`config.mk`:
```
export PLATFORM = asap7
export DESIGN_NAME = dct2_row_sched_flat
export DESIGN_NICKNAME = d
export VERILOG_FILES = /design/src/rtl/dct2_row_sched_pkg.sv /design/src/rtl/dct2_row_sched_if.sv /design/src/rtl/dct2_row_sched_tag_pipe.sv /design/src/rtl/dct2_row_sched.sv /design/src/flat_wrapper.sv
export SDC_FILE = /design/constraint.sdc
export NUM_CORES = 1
export LEC_CHECK = 0
export BUFFER_PORTS_ARGS = -buffer_cell BUFx2_ASAP7_75t_R
export CAP_MARGIN = 10
export CORE_ASPECT_RATIO = 1.4
export CORE_UTILIZATION = 60
export CORNER = BC
export DETAILED_ROUTE_END_ITERATION = 8
export PLACE_DENSITY = 0.95
export SKIP_CTS_REPAIR_TIMING = 1
export SLEW_MARGIN = 20
export SYNTH_ARGS = -nofsm -noshare
export SYNTH_HDL_FRONTEND = slang
export SYNTH_SLANG_ARGS = --single-unit
```
`constraint.sdc`:
```
# times in ps, capacitances in fF
create_clock -name clk -period 440 [get_ports clk]
set_input_delay 66 -clock clk [delete_from_list [all_inputs] [get_ports clk]]
set_output_delay 66 -clock clk [all_outputs]
set_load 10 [all_outputs]
```
`src/rtl/dct2_row_sched_pkg.sv`:
```
// dct2_pkg: shared types for the DCT-II row scheduler.
//   size_t   - transform size code (SZ4, SZ8, SZ16, SZ32)
//   state_t  - scheduler FSM state (IDLE, RUN, DRAIN)
//   tag_t    - per-row tag {valid, last, size} carried through the pipeline
//   size_to_points - size code to number of transform points
package dct2_pkg;

    typedef enum logic [1:0] {
        SZ4  = 2'd0,
        SZ8  = 2'd1,
        SZ16 = 2'd2,
        SZ32 = 2'd3
    } size_t;

    typedef enum logic [1:0] {
        IDLE  = 2'd0,
        RUN   = 2'd1,
        DRAIN = 2'd2
    } state_t;

    typedef struct packed {
        logic  valid;
        logic  last;
        size_t size;
    } tag_t;

    function automatic logic [5:0] size_to_points(input size_t sz);
        return 6'd4 << sz;
    endfunction

endpackage

```
`src/rtl/dct2_row_sched_if.sv`:
```
// dct2_row_sched_if: input row stream, datapath strobe, result stream and
// status of the DCT-II row scheduler.
//   slave  - scheduler side (dct2_row_sched)
//   master - source / downstream side (row producer, result FIFO)
// Parameter ROWS_W must match the scheduler instance.
interface dct2_row_sched_if #(
    parameter int unsigned ROWS_W = 5
);
    logic              in_valid;
    logic              in_ready;
    logic              in_sop;
    logic [1:0]        in_size;
    logic [ROWS_W-1:0] in_rows;
    logic              dp_en;
    logic [1:0]        dp_n;
    logic              out_valid;
    logic              out_last;
    logic [1:0]        out_size;
    logic              fifo_pop;
    logic              busy;
    logic              done;
    logic              err;

    modport slave (
        input  in_valid, in_sop, in_size, in_rows, fifo_pop,
        output in_ready, dp_en, dp_n, out_valid, out_last, out_size,
               busy, done, err
    );

    modport master (
        output in_valid, in_sop, in_size, in_rows, fifo_pop,
        input  in_ready, dp_en, dp_n, out_valid, out_last, out_size,
               busy, done, err
    );
endinterface

```
`src/rtl/dct2_row_sched_tag_pipe.sv`:
```
// dct2_tag_pipe: DEPTH-stage shift register of row tags {valid, last, size}
// tracking rows in flight through the fixed-latency datapath.
//   clk, rst_n - clock, synchronous active-low clear
//   in_tag     - tag loaded into stage 0 every cycle
//   out_tag    - tag of the last stage
//   any_valid  - some stage holds a valid row
module dct2_tag_pipe
    import dct2_pkg::*;
#(
    parameter int unsigned DEPTH = 3
) (
    input  logic clk,
    input  logic rst_n,
    input  tag_t in_tag,
    output tag_t out_tag,
    output logic any_valid
);

    tag_t stage [DEPTH];

    always_ff @(posedge clk) begin
        if (!rst_n) begin
            for (int unsigned i = 0; i < DEPTH; i++) begin
                stage[i] <= '0;
            end
        end else begin
            stage[0] <= in_tag;
            for (int unsigned i = 1; i < DEPTH; i++) begin
                stage[i] <= stage[i-1];
            end
        end
    end

    assign out_tag = stage[DEPTH-1];

    always_comb begin
        any_valid = 1'b0;
        for (int unsigned i = 0; i < DEPTH; i++) begin
            any_valid = any_valid | stage[i].valid;
        end
    end

endmodule

```
`src/rtl/dct2_row_sched.sv`:
```
// dct2_row_sched: row scheduler for the 1D DCT-II engine.
// Admits input rows against credits for the downstream result FIFO, strobes
// the datapath once per admitted row, and tracks rows in flight so that
// out_valid/out_last/out_size line up with the permuted result PIPE_LAT
// cycles after dp_en.
//   clk, rst_n - clock, synchronous active-low reset
//   bus        - dct2_row_sched_if.slave: in_* row stream, dp_en/dp_n
//                datapath control, out_* result tags, fifo_pop credit
//                return, busy/done/err status
// Optional (macro DCT2_ROW_SCHED_PERF_EN):
//   stall_cnt  - saturating count of cycles with in_valid & !in_ready
//   blk_cnt    - wrapping count of completed blocks
module dct2_row_sched
    import dct2_pkg::*;
#(
    parameter int unsigned PIPE_LAT = 3,
    parameter int unsigned CREDITS  = 4,
    parameter int unsigned ROWS_W   = 5
) (
    input  logic                clk,
    input  logic                rst_n,
    dct2_row_sched_if.slave     bus
`ifdef DCT2_ROW_SCHED_PERF_EN
    ,
    output logic [31:0]         stall_cnt,
    output logic [15:0]         blk_cnt
`endif
);

    localparam int unsigned     CW       = $clog2(CREDITS + 1);
    localparam logic [CW-1:0]   CRED_MAX = CW'(CREDITS);

    state_t            state;
    logic [CW-1:0]     credits;
    logic [ROWS_W-1:0] cnt;
    logic [ROWS_W-1:0] rows_q;
    size_t             size_q;
    logic              err_q;

    logic   in_ready;
    logic   admit;
    logic   sop_take;
    logic   discard;
    logic   take;
    logic   final_row;
    logic   pop_ok;
    logic   pop_bad;
    logic   blk_end;
    size_t  cur_size;
    tag_t   in_tag;
    tag_t   out_tag;
    logic   pipe_busy;

    always_comb begin
        in_ready  = ((state == IDLE) || (state == RUN)) && (credits != '0);
        admit     = bus.in_valid & in_ready;
        sop_take  = admit & (state == IDLE) & bus.in_sop;
        // A non-sop beat in IDLE is consumed but never reaches the datapath.
        discard   = admit & (state == IDLE) & ~bus.in_sop;
        take      = admit & ~discard;
        final_row = (state == IDLE) ? (bus.in_rows == '0)
                                    : (cnt == (rows_q - ROWS_W'(1)));
        // The sop row itself must already see its own size on dp_n.
        cur_size  = sop_take ? size_t'(bus.in_size) : size_q;
        pop_ok    = bus.fifo_pop & (credits != CRED_MAX);
        pop_bad   = bus.fifo_pop & (credits == CRED_MAX);
        blk_end   = (state == DRAIN) & out_tag.valid & out_tag.last;

        in_tag.valid = take;
        in_tag.last  = take & final_row;
        in_tag.size  = take ? cur_size : SZ4;
    end

    always_ff @(posedge clk) begin
        if (!rst_n) begin
            state   <= IDLE;
            credits <= CRED_MAX;
            cnt     <= '0;
            rows_q  <= '0;
            size_q  <= SZ4;
            err_q   <= 1'b0;
        end else begin
            case (state)
                IDLE: begin
                    if (sop_take) begin
                        size_q <= size_t'(bus.in_size);
                        rows_q <= bus.in_rows;
                        cnt    <= '0;
                        state  <= (bus.in_rows == '0) ? DRAIN : RUN;
                    end
                end
                RUN: begin
                    if (take) begin
                        cnt <= cnt + ROWS_W'(1);
                        if (final_row) begin
                            state <= DRAIN;
                        end
                    end
                end
                DRAIN: begin
                    if (blk_end) begin
                        state <= IDLE;
                    end
                end
                default: state <= IDLE;
            endcase

            if (take && !pop_ok) begin
                credits <= credits - CW'(1);
            end else if (!take && pop_ok) begin
                credits <= credits + CW'(1);
            end

            if (discard || pop_bad || (admit && (state == RUN) && bus.in_sop)) begin
                err_q <= 1'b1;
            end
        end
    end

    dct2_tag_pipe #(
        .DEPTH (PIPE_LAT)
    ) u_tag_pipe (
        .clk       (clk),
        .rst_n     (rst_n),
        .in_tag    (in_tag),
        .out_tag   (out_tag),
        .any_valid (pipe_busy)
    );

    assign bus.in_ready  = in_ready;
    assign bus.dp_en     = take;
    assign bus.dp_n      = cur_size;
    assign bus.out_valid = out_tag.valid;
    assign bus.out_last  = out_tag.last;
    assign bus.out_size  = out_tag.size;
    assign bus.busy      = (state != IDLE) | pipe_busy;
    assign bus.done      = blk_end;
    assign bus.err       = err_q;

`ifdef DCT2_ROW_SCHED_PERF_EN
    always_ff @(posedge clk) begin
        if (!rst_n) begin
            stall_cnt <= '0;
            blk_cnt   <= '0;
        end else begin
            if (bus.in_valid && !in_ready && (stall_cnt != '1)) begin
                stall_cnt <= stall_cnt + 32'd1;
            end
            if (blk_end) begin
                blk_cnt <= blk_cnt + 16'd1;
            end
        end
    end
`endif

endmodule
```
`src/flat_wrapper.sv`:
```
// flat-port wrapper written by rule: the top's interface ports become plain ports
module dct2_row_sched_flat import dct2_pkg::*;
#(
    parameter int unsigned PIPE_LAT = 3,
    parameter int unsigned CREDITS  = 4,
    parameter int unsigned ROWS_W   = 5
)
  (clk, rst_n, bus_in_valid, bus_in_sop, bus_in_size, bus_in_rows, bus_fifo_pop, bus_in_ready, bus_dp_en, bus_dp_n, bus_out_valid, bus_out_last, bus_out_size, bus_busy, bus_done, bus_err);
  dct2_row_sched_if #(.ROWS_W(ROWS_W)) bus_i ();
  input  logic clk;
  input  logic rst_n;
  input wire logic [$bits(bus_i.in_valid)-1:0] bus_in_valid;
  input wire logic [$bits(bus_i.in_sop)-1:0] bus_in_sop;
  input wire logic [$bits(bus_i.in_size)-1:0] bus_in_size;
  input wire logic [$bits(bus_i.in_rows)-1:0] bus_in_rows;
  input wire logic [$bits(bus_i.fifo_pop)-1:0] bus_fifo_pop;
  output wire logic [$bits(bus_i.in_ready)-1:0] bus_in_ready;
  output wire logic [$bits(bus_i.dp_en)-1:0] bus_dp_en;
  output wire logic [$bits(bus_i.dp_n)-1:0] bus_dp_n;
  output wire logic [$bits(bus_i.out_valid)-1:0] bus_out_valid;
  output wire logic [$bits(bus_i.out_last)-1:0] bus_out_last;
  output wire logic [$bits(bus_i.out_size)-1:0] bus_out_size;
  output wire logic [$bits(bus_i.busy)-1:0] bus_busy;
  output wire logic [$bits(bus_i.done)-1:0] bus_done;
  output wire logic [$bits(bus_i.err)-1:0] bus_err;
  assign bus_i.in_valid = bus_in_valid;
  assign bus_i.in_sop = bus_in_sop;
  assign bus_i.in_size = bus_in_size;
  assign bus_i.in_rows = bus_in_rows;
  assign bus_i.fifo_pop = bus_fifo_pop;
  assign bus_in_ready = bus_i.in_ready;
  assign bus_dp_en = bus_i.dp_en;
  assign bus_dp_n = bus_i.dp_n;
  assign bus_out_valid = bus_i.out_valid;
  assign bus_out_last = bus_i.out_last;
  assign bus_out_size = bus_i.out_size;
  assign bus_busy = bus_i.busy;
  assign bus_done = bus_i.done;
  assign bus_err = bus_i.err;
  dct2_row_sched #(.PIPE_LAT(PIPE_LAT), .CREDITS(CREDITS), .ROWS_W(ROWS_W)) u_core (.clk(clk), .rst_n(rst_n), .bus(bus_i));
endmodule
```
==> impl_results.md, run 1 <==
* Sequential area share after synthesis at 0.416
* Element type at the critical path end: primary output
* Num rows at 25
* Global Route Usage Sum at 0.0688
* Syn_area_per_cell at 0.130 µm²
* Wire length on M2 at 108 µm
* Synthesized netlist cell count at 162
* Die width at 7.00 µm
* Number of port buffers at 22
* Crit path DAT at 254 ps
* CTS Root Cell: BUFx2
* Power per Cell Area at 10,900 nW/µm²
* Clock latency at the later pin of the worst-skew pair at 36 ps
* CTS tree: built
* Post-route ant nets at 0
* Outcome: finished, final reports clean
* HP Start: u_core.u_tag_pipe.stage[0][6]
* DP Cell Count at 223
* Cell Area, Synth at 21.0 µm²
* Crit-path leading delay family: simple AND/OR/NAND/NOR gates
* Worst Hold Class: register to register
* Fin crit share at 0.728
* Worst-path fanout max at 18
* Final setup vio count at 0
* # fillers at 178
* Crit path time final at 320 ps
* Largest net degree at the start of global routing at 28
* Longest Clk Path Bufs at 2
* Most used cell, CP: NAND3x1
* CP Cell Sequence: NAND3x1 > AND3x1 > NAND3x1 > NAND2x1 > OA21x2 > BUFx2
* Synth Warn # at 2
* Final Slew Violations at 0
* Tot Pwr at 262 µW
* Slew @ Worst Pin at 116 ps
* Critical Path Source Type: register
* Pre-CTS setup slack at 160 ps
* Area taken by multi-input logic gates at 10.2 µm²
* Fraction of layout instances using a drive strength above 1 at 0.431
* Area growth from synthesis to layout at 13.8%
* Post-DP HPWL at 247 µm
* WP depth at 6
* Seq. cell area at 8.75 µm²
* Slew margin rel. at 0.636
* Cell area after layout at 23.9 µm²
* Synthesized net count at 174
* FF+latch count, synth at 30
* Worst Path Required at 374 ps
* Critical Path Max Stage Delay at 56 ps
* Worst VDD drop at 3.55 mV
* Congestion Overflow GR at 0
* Hold Vio Cnt, Final at 0
* Io pins at 23
* Crit path buf inv count at 1
* Fin Clk Skew at 3.24 ps
* DR vias at 1,325
* Core outline area at 33.5 µm²
* Distinct cell type count after synthesis at 27
* Via-to-Cell Ratio at 5.74
* M4 routed WL at 21 µm
* Clk slew on worst S/H paths at 21 ps
* Crit Path Class: register to primary output
* Wire per inst at 1.39 µm
* DRC at 0
* M3 WL post-DR at 176 µm
* Die Ht at 9.00 µm
* Max Freq at 3120 MHz
* Slowest-stage cell, CP: DFFHQNx1
* DIE AREA at 63.0 µm²
* First-pass GRT wire length at 551 µm
* Reg2reg path depth at 6
* Placed Area at 23.1 µm²
* Vias in the first global route at 1,314
* Nets at 192
* Final Non-Filler Cells at 231
* Max-cap violation count at 0
* Reg-to-Reg Start: u_core.credits[0]
* Setup TNS at 0 ps
* # H-tree levels at 2
* Hold path depth at 2
* CP Launch Point: u_core.credits[0]
* Initial core utilization at 0.627
* Final setup margin at 120 ps
* Initial DRC count at 52
* Unrepaired setup endpoints after global routing: false
* Final wirelength at 320 µm
* Global placement routability congestion at 0.510
* Number of buffers created by CTS at 5
* DR pass1 iterations at 2
* ANT cells at 0
* Clock sinks at 30
* Leak at 0.0147 µW
==> final timing paths <==
path	to	slack, ps
max	bus_dp_n[1]	120
min	u_core.u_tag_pipe.stage[0][10]	38
max reg2reg	u_core.cnt[4]	206
min reg2reg	u_core.u_tag_pipe.stage[0][10]	38
==> power breakdown <==
group          switching, µW  total, µW  internal, µW
combinational           36.8       67.0          30.3
sequential              8.81        122           113
clock                   34.4       73.2          38.8
==> layout by cell type, fill, tap and decap left out <==
master	netlist	layout
NOR3x1	1	1
AND4x1	2	2
OR2x2	1	1
AND3x2	1	1
BUFx4f	0	1
AND2x2	21	21
NAND2x1	12	12
INVx3	1	1
AND5x1	1	1
AO221x1	2	2
OR5x1	1	1
OAI21x1	4	4
BUFx12	0	1
INVx1	23	23
DFFHQNx1	30	30
NOR2x1	3	3
NAND3x1	2	2
OR4x1	3	3
AOI21x1	2	2
AOI211x1	1	1
OAI22x1	1	1
BUFx2	9	28
XOR2x2	3	3
AND3x1	10	10
OA211x2	10	10
XNOR2x2	5	5
OA21x2	6	6
OR3x1	5	5
==> sequential cells by signal (all words and copies together) (netlist names) <==
| signal | count |
|---|---|
| u_core.bus.err | 1 |
| u_core.cnt | 5 |
| u_core.credits | 3 |
| u_core.rows_q | 5 |
| u_core.size_q | 2 |
| u_core.state | 2 |
| u_core.u_tag_pipe.stage | 12 |
==> worst min-delay path: cells and delay by family, from the launching register on <==
kind | cells | cell delay (ps)
flops | 1 | 36
buf+inv | 1 | 5
simple gates | 1 | 14
==> cell usage after synthesis, drive strengths merged <==
| cell | count | area, µm² |
|---|---|---|
| AO221 | 2 | 0.292 |
| AOI211 | 1 | 0.175 |
| OAI21 | 4 | 0.467 |
| OA21 | 6 | 0.612 |
| DFFHQN | 30 | 8.75 |
| NAND2 | 12 | 1.05 |
| XNOR2 | 5 | 0.802 |
| NAND3 | 2 | 0.321 |
| OR4 | 3 | 0.306 |
| AOI21 | 2 | 0.233 |
| AND5 | 1 | 0.117 |
| AND3 | 11 | 0.977 |
| XOR2 | 3 | 0.481 |
| NOR2 | 3 | 0.262 |
| OR2 | 1 | 0.0875 |
| OA211 | 10 | 1.17 |
| AND2 | 21 | 1.84 |
| OR5 | 1 | 0.117 |
| BUF | 11 | 0.948 |
| NOR3 | 1 | 0.160 |
| AND4 | 2 | 0.204 |
| OR3 | 5 | 0.437 |
| INV | 24 | 1.08 |
| OAI22 | 1 | 0.146 |
==> per-stage QoR <==
step	hold slack, ps	util
finish	38.3	0.713
floorplan	41.3	-
global route	40.2	0.713
global placement	41.5	0.690
detailed placement	42.0	0.690
CTS	38.9	0.713
==> metal layers <==
metal,part of all wire,GRT usage
M2,0.34,0.124
M3,0.55,0.150
M4,0.066,0.0315
M5,0.041,0.0292
M6,0,0
M7,0,0
==> cells by family (layout without fill, tap and decap cells) <==
group | count (synthesis) | in the layout | share of synthesized area
buf+inv | 35 | 54 | 0.0964
xor+xnor | 8 | 8 | 0.0610
compound gates | 26 | 26 | 0.147
simple gates | 63 | 63 | 0.279
flops | 30 | 30 | 0.416
==> layout make-up <==
type | count | area share
sequential | 30 | 0.366
timing repair buffer | 22 | 0.0670
clock buffer | 8 | 0.0329
multi-input combinational | 97 | 0.428
inverter | 24 | 0.0451
tap | 50 | 0.0609
(Power assumes the default switching activity.)
==> run 2, diff against run 1 <==
--- a/config.mk
+++ b/config.mk
@@ -8,10 +8,10 @@
 export BUFFER_PORTS_ARGS = -buffer_cell BUFx2_ASAP7_75t_R
 export CAP_MARGIN = 10
 export CORE_ASPECT_RATIO = 1.4
-export CORE_UTILIZATION = 60
+export CORE_UTILIZATION = 57
 export CORNER = BC
 export DETAILED_ROUTE_END_ITERATION = 8
-export PLACE_DENSITY = 0.95
+export PLACE_DENSITY = 0.92
 export SKIP_CTS_REPAIR_TIMING = 1
 export SLEW_MARGIN = 20
 export SYNTH_ARGS = -nofsm -noshare
==> constraint.sdc (replaced) <==
# times in ps, capacitances in fF
create_clock -name clk -period 330 [get_ports clk]
set_input_delay 49.5 -clock clk [delete_from_list [all_inputs] [get_ports clk]]
set_output_delay 49.5 -clock clk [all_outputs]
set_load 10 [all_outputs]
==> run 2 against run 1 <==
  * Non-clock buffer count rose by 1
  * Sequential cell count unchanged
  * Utilization decreased by 3.5 points
  * Via count increased by 2.8%
  * Die area up 3.9%
  * Sequential share of layout area is 0.40 points lower
  * Largest cell class unchanged
  * Highest routed layer unchanged
==> impl_results.md, run 2 (same netlist as run 1, synthesis figures left out) <==
* Max-cap violation count at 0 (unchanged)
* Hold path depth at 2 (unchanged)
* Global Route M2 Usage at 0.126 (+0.00185)
* Flip-flop count of the largest register after layout at 12 (unchanged)
* Fin Clk Skew at 2.84 ps (-0.399 ps)
* Die width at 7.13 µm (+1.9%)
* Slew @ Worst Pin at 65.2 ps (-51.3 ps)
* CTS tree: built
* Final wirelength at 324 µm (+1.3%)
* Clock sinks at 30 (unchanged)
* Wire per inst at 1.38 µm (about the same)
* Reg-to-Reg Start: u_core.credits[0]
* DR pass1 iterations at 3 (+1)
* Final setup vio count at 0 (unchanged)
* Crit path time final at 272 ps
* HP Start: bus_in_rows[2]
* Crit path DAT at 222 ps (-32 ps)
* Post-DP HPWL at 251 µm (+1.6%)
* Cell area after layout at 24.2 µm² (+1.1%)
* Critical R2R Capture: u_core.cnt[4]
* Longest Clk Path Bufs at 2 (unchanged)
* Number of port buffers at 22 (unchanged)
* Via-to-Cell Ratio at 5.82 (+1.5%)
* Largest net degree at the start of global routing at 28 (unchanged)
* Post-route ant nets at 0 (unchanged)
* Busiest grt layer: M3
* Crit Path Class: register to primary output
* Most frequent cells in the layout: DFFHQNx1, BUFx2, INVx1, AND2x2, NAND2x1
* Top Registers: u_core.u_tag_pipe.stage x12, u_core.cnt x5, u_core.rows_q x5
* # H-tree levels at 2 (unchanged)
* Leak at 0.0149 µW (+1.7%)
* Fin crit share at 0.824
* DR vias at 1,362 (+2.8%)
* DIE AREA at 65.5 µm² (+3.9%)
* Io pins at 23 (unchanged)
* Nets at 193 (+0.52%)
* Unrepaired setup endpoints after global routing: false
* Vias in the first global route at 1,354 (+3.0%)
* Core outline area at 35.6 µm² (+6.3%)
* Area growth from synthesis to layout at 15.1%
* Initial DRC count at 29 (-44%)
* Max Freq at 3680 MHz
* Global Route Usage Sum at 0.0662 (-0.00260)
* Worst VDD drop at 5.76 mV (+62%)
* ANT cells at 0 (unchanged)
* Fraction of layout instances using a drive strength above 1 at 0.434 (+0.00313)
* Hold Vio Cnt, Final at 0 (unchanged)
* CTS Root Cell: BUFx2
* Placed Area at 23.3 µm² (+0.63%)
* Clock latency at the later pin of the worst-skew pair at 37 ps (about the same)
* Final Slew Violations at 0 (unchanged)
* Grt M3 use at 0.142 (-0.00737)
* Congestion Overflow GR at 0 (unchanged)
* Worst Hold Class: primary input to register
* Largest register by flop count: u_core.u_tag_pipe.stage
* Clk slew on worst S/H paths at 21 ps (about the same)
* Tot Pwr at 364 µW (+39%)
* WHS Endpoint: u_core.rows_q[2]
* Initial core utilization at 0.590 (-0.0369)
* Worst Path Required at 281 ps (-93 ps)
* Num rows at 26 (+4.0%)
* Reg2Reg Setup Slack at 100 ps (-105 ps)
* Setup TNS at 0 ps (unchanged)
* First-pass GRT wire length at 562 µm (+2.0%)
* Critical Path Source Type: register
* Global placement routability congestion at 0.513 (+0.45%)
* Power per Cell Area at 15,000 nW/µm² (+37%)
* Element type at the critical path end: primary output
* Die Ht at 9.19 µm (+2.0%)
* Outcome: finished, final reports clean
* DRC at 0 (unchanged)
* Number of buffers created by CTS at 5 (unchanged)
* Worst-path fanout max at 8 (-10)
* Most common cell after layout, fill and taps aside: DFFHQNx1
* Reg2reg path depth at 6 (unchanged)
* # fillers at 162 (-9.0%)
* Grt M4 use at 0.0285 (-0.00301)
* Slew margin rel. at 0.796 (+0.160)
-- run 2: per-layer routing --
metal  share of wire  up-vias  routed length (µm)
M4             0.074       23                  24
M6                 0        0                   0
M2              0.33      721                 106
M1                 -      565                   -
M7                 0        -                   0
M5             0.037        0                  12
M3              0.56       53                 180
-- run 2: cell type report --
type,instances,area (µm²),area share
clock buffers,7,0.831,0.0344
inverters,24,1.08,0.0446
multi-input cells,97,10.2,0.424
well taps,52,1.52,0.0627
clock inverters,1,0.0729,0.00301
repair buffers,23,1.69,0.0699
flip-flops and latches,30,8.75,0.362
-- run 2: how the worst max path moves through the flow --
stage | to | depth (start not counted) | slack [ps] | startpoint
floorplan | u_core.cnt[4] | 8 | 117 | u_core.credits[0]
global placement | u_core.cnt[4] | 6 | 101 | u_core.credits[0]
detailed placement | u_core.cnt[4] | 6 | 98 | u_core.credits[0]
CTS | bus_dp_n[0] | 6 | 59 | u_core.credits[0]
global route | bus_dp_n[0] | 6 | 50 | u_core.credits[0]
finish | bus_dp_n[0] | 6 | 58 | u_core.credits[0]
-- run 2: power by group --
group	switching, µW	internal (µW)	leakage, µW
Clock	49.3	62.7	0.000723
Sequential	11.8	150	0.00488
Combinational	49.0	40.5	0.00934
Total	110	253	0.0149
-- run 2: worst max-delay path: stages, from the launching register on --
cell and delay (ps):
DFFHQNx1 56, NAND3x1 22, AND3x1 27, NAND3x1 18
NAND2x1 14, OA21x2 19, BUFx2 27
-- run 2: stage by stage --
stage,instances,hold slack (ps),util,setup WS (ps)
final,234,31.9,0.679,58.1
after global routing,234,29.8,0.679,50.3
after CTS,234,31.3,0.679,58.8
after floorplan,162,41.3,-,117
after global placement,226,41.4,0.653,101
after detailed placement,226,41.9,0.653,97.9
==> run 3, diff against run 2 <==
--- a/config.mk
+++ b/config.mk
@@ -8,10 +8,10 @@
 export BUFFER_PORTS_ARGS = -buffer_cell BUFx2_ASAP7_75t_R
 export CAP_MARGIN = 10
 export CORE_ASPECT_RATIO = 1.4
-export CORE_UTILIZATION = 57
+export CORE_UTILIZATION = 51
 export CORNER = BC
 export DETAILED_ROUTE_END_ITERATION = 8
-export PLACE_DENSITY = 0.92
+export PLACE_DENSITY = 0.87
 export SKIP_CTS_REPAIR_TIMING = 1
 export SLEW_MARGIN = 20
 export SYNTH_ARGS = -nofsm -noshare
==> constraint.sdc (replaced) <==
# times in ps, capacitances in fF
create_clock -name clk -period 225 [get_ports clk]
set_input_delay 33.75 -clock clk [delete_from_list [all_inputs] [get_ports clk]]
set_output_delay 33.75 -clock clk [all_outputs]
set_load 10 [all_outputs]
==> run 3 against run 2 <==
  * The flow now finishes with violations (setup timing)
  * Via count up 3.8%
  * Clock power up 81%
  * Register-to-register slack worse by 100 ps
  * Setup slack worse by 62 ps
  * Count of clock-buffer cells in the layout up 1
  * Non-clock buffer count up 13
  * First-iteration DRC count up 3.4%
  * Power up 66%
  * Clock skew down 0.32 ps
  * Cell area up 8.9%
  * Global-route usage down 0.18 points
==> impl_results.md, run 3 (same netlist as run 1, synthesis figures left out) <==
* Worst Path Required at 191 ps (-89 ps)
* Clock sinks at 30 (unchanged)
* Number of buffers created by CTS at 5 (unchanged)
* Global Route Usage Sum at 0.0645 (-0.00176)
* Gate power share at 0.278 (+0.032)
* Max-cap violation count at 0 (unchanged)
* Reg-to-Reg Start: u_core.credits[1]
* Most frequent cells in the layout: DFFHQNx1, BUFx2, INVx1, AND2x2, BUFx3
* Crit Path Class: register to primary output
* Top Registers: u_core.u_tag_pipe.stage x12, u_core.cnt x5, u_core.rows_q x5
* Outcome: complete, but fails checks
* Via-to-Cell Ratio at 5.68 (-2.4%)
* Crit path DAT at 195 ps (-27 ps)
* Initial DRC count at 30 (+3.4%)
* Tot Pwr at 604 µW (+66%)
* Fin Clk Skew at 2.53 ps (-0.317 ps)
* Largest net degree at the start of global routing at 28 (unchanged)
* DR pass1 iterations at 3 (unchanged)
* Final setup margin at -3.82 ps (-62.0 ps)
* Net Sw Power at 172 µW (+56%)
* ANT cells at 0 (unchanged)
* Congestion Overflow GR at 0 (unchanged)
* Hold path depth at 2 (unchanged)
* Clock latency at the later pin of the worst-skew pair at 37 ps (about the same)
* Worst Hold Class: primary input to register
* Final setup vio count at 4 (+4)
* Worst-path fanout max at 8 (unchanged)
* Vias in the first global route at 1,391 (+2.7%)
* Reg2reg path depth at 8 (+2)
* Critical R2R Capture: u_core.cnt[4]
* Crit path time final at 229 ps
* Post-route ant nets at 0 (unchanged)
* Final Non-Filler Cells at 249 (+6.4%)
* Die Ht at 9.60 µm (+4.5%)
* Nets at 206 (+6.7%)
* Clk pwr share at 0.336 (+0.028)
* Flip-flop count of the largest register after layout at 12 (unchanged)
* # H-tree levels at 2 (unchanged)
* Max Freq at 4370 MHz
* Leak at 0.0173 µW (+16%)
* CTS tree: built
* DP Cell Count at 232 (+2.7%)
* HP Start: bus_in_rows[3]
* Longest Clk Path Bufs at 2 (unchanged)
* Slew @ Worst Pin at 69.7 ps (+4.55 ps)
* Fraction of layout instances using a drive strength above 1 at 0.492 (+0.0582)
* CTS Root Cell: BUFx2
* Sw frac at 0.285 (-0.0178)
* WHS Endpoint: u_core.rows_q[3]
* P_int at 432 µW (+70%)
* Number of port buffers at 22 (unchanged)
* Worst VDD drop at 10.4 mV (+81%)
* Global placement routability congestion at 0.506 (-1.3%)
* First-pass GRT wire length at 582 µm (+3.6%)
* Largest register by flop count: u_core.u_tag_pipe.stage
* Clk slew on worst S/H paths at 22 ps (about the same)
* Wire per inst at 1.52 µm (+9.6%)
* Post-DP HPWL at 261 µm (+4.0%)
* Final wirelength at 378 µm (+17%)
* Io pins at 23 (unchanged)
* Hold Vio Cnt, Final at 0 (unchanged)
* Critical Path Source Type: register
* Slew margin rel. at 0.782 (-0.0142)
* DR vias at 1,414 (+3.8%)
* Fin crit share at 1.02
* # fillers at 180 (+11%)
* Initial core utilization at 0.534 (-0.0559)
* Num rows at 27 (+3.8%)
* Seq pwr share at 0.386 (-0.060)
* DRC at 0 (unchanged)
* Failing checks: setup timing
* Reg2Reg Setup Slack at -2 ps (-102 ps)
* Element type at the critical path end: primary output
* Power per Cell Area at 22,900 nW/µm² (+52%)
* Unrepaired setup endpoints after global routing: true
* Die width at 7.43 µm (+4.1%)
* Most common cell after layout, fill and taps aside: DFFHQNx1
* Area growth from synthesis to layout at 25.3%
* Core outline area at 39.4 µm² (+10%)
* Final Slew Violations at 0 (unchanged)
* DIE AREA at 71.3 µm² (+8.8%)
==> run 3: final cells by class <==
cell class / instances / area (µm²) / area share
Inverter: 24 / 1.12 / 0.0426
Clock buffer: 8 / 1.15 / 0.0437
Multi-Input combinational cell: 97 / 10.5 / 0.398
Sequential cell: 30 / 8.78 / 0.333
Timing Repair Buffer: 36 / 3.22 / 0.122
Tap cell: 54 / 1.57 / 0.0598
==> run 3: worst max-delay path, stage by stage, from the launching register on <==
cell      delay (ps)
DFFHQNx2          51
BUFx3             18
AND2x2            15
AO221x1           26
BUFx6f            18
INVx6              8
BUFx12f           16
==> run 3: worst max-delay path by stage <==
| stage | from | endpoint | slack (ps) | cells past startpoint |
|---|---|---|---|---|
| floorplan | u_core.credits[0] | u_core.cnt[4] | 12 | 8 |
| CTS | u_core.credits[1] | bus_dp_n[0] | -26 | 6 |
| finish | u_core.credits[1] | bus_dp_en | -4 | 6 |
| global placement | u_core.credits[1] | bus_dp_n[1] | 25 | 6 |
| detailed placement | u_core.credits[1] | bus_dp_n[0] | 18 | 6 |
| global route | u_core.credits[1] | bus_dp_n[0] | -8 | 6 |
==> run 3: through the flow <==
step	setup TNS, ps	hold slack [ps]	utilization	setup slack (ps)	cell area, µm²
after floorplan	0	41.3	-	12.4	21.0
after global routing	-27.3	13.1	0.669	-7.79	26.3
after CTS	-61.7	14.6	0.631	-26.4	24.8
final	-8.19	15.0	0.669	-3.82	26.3
after detailed placement	0	41.8	0.602	18.4	23.7
after global placement	0	41.5	0.602	24.7	23.7
==> run 3: layer usage <==
metal | wire length [µm] | track usage | part of all wire
M2 | 119 | 0.112 | 0.31
M3 | 212 | 0.144 | 0.56
M4 | 29 | 0.0254 | 0.077
M5 | 16 | 0.0309 | 0.042
M6 | 0 | 0 | 0
M7 | 0 | 0 | 0
==> run 3: power by group through the flow <==
| stage | Sequential (µW) | Combinational (µW) | Clock (µW) |
|---|---|---|---|
| after floorplan | 239 | 125 | 0 |
| after global placement | 242 | 138 | 0 |
| after detailed placement | 242 | 140 | 0 |
| after CTS | 234 | 141 | 204 |
| after global routing | 234 | 173 | 210 |
| final | 233 | 168 | 203 |
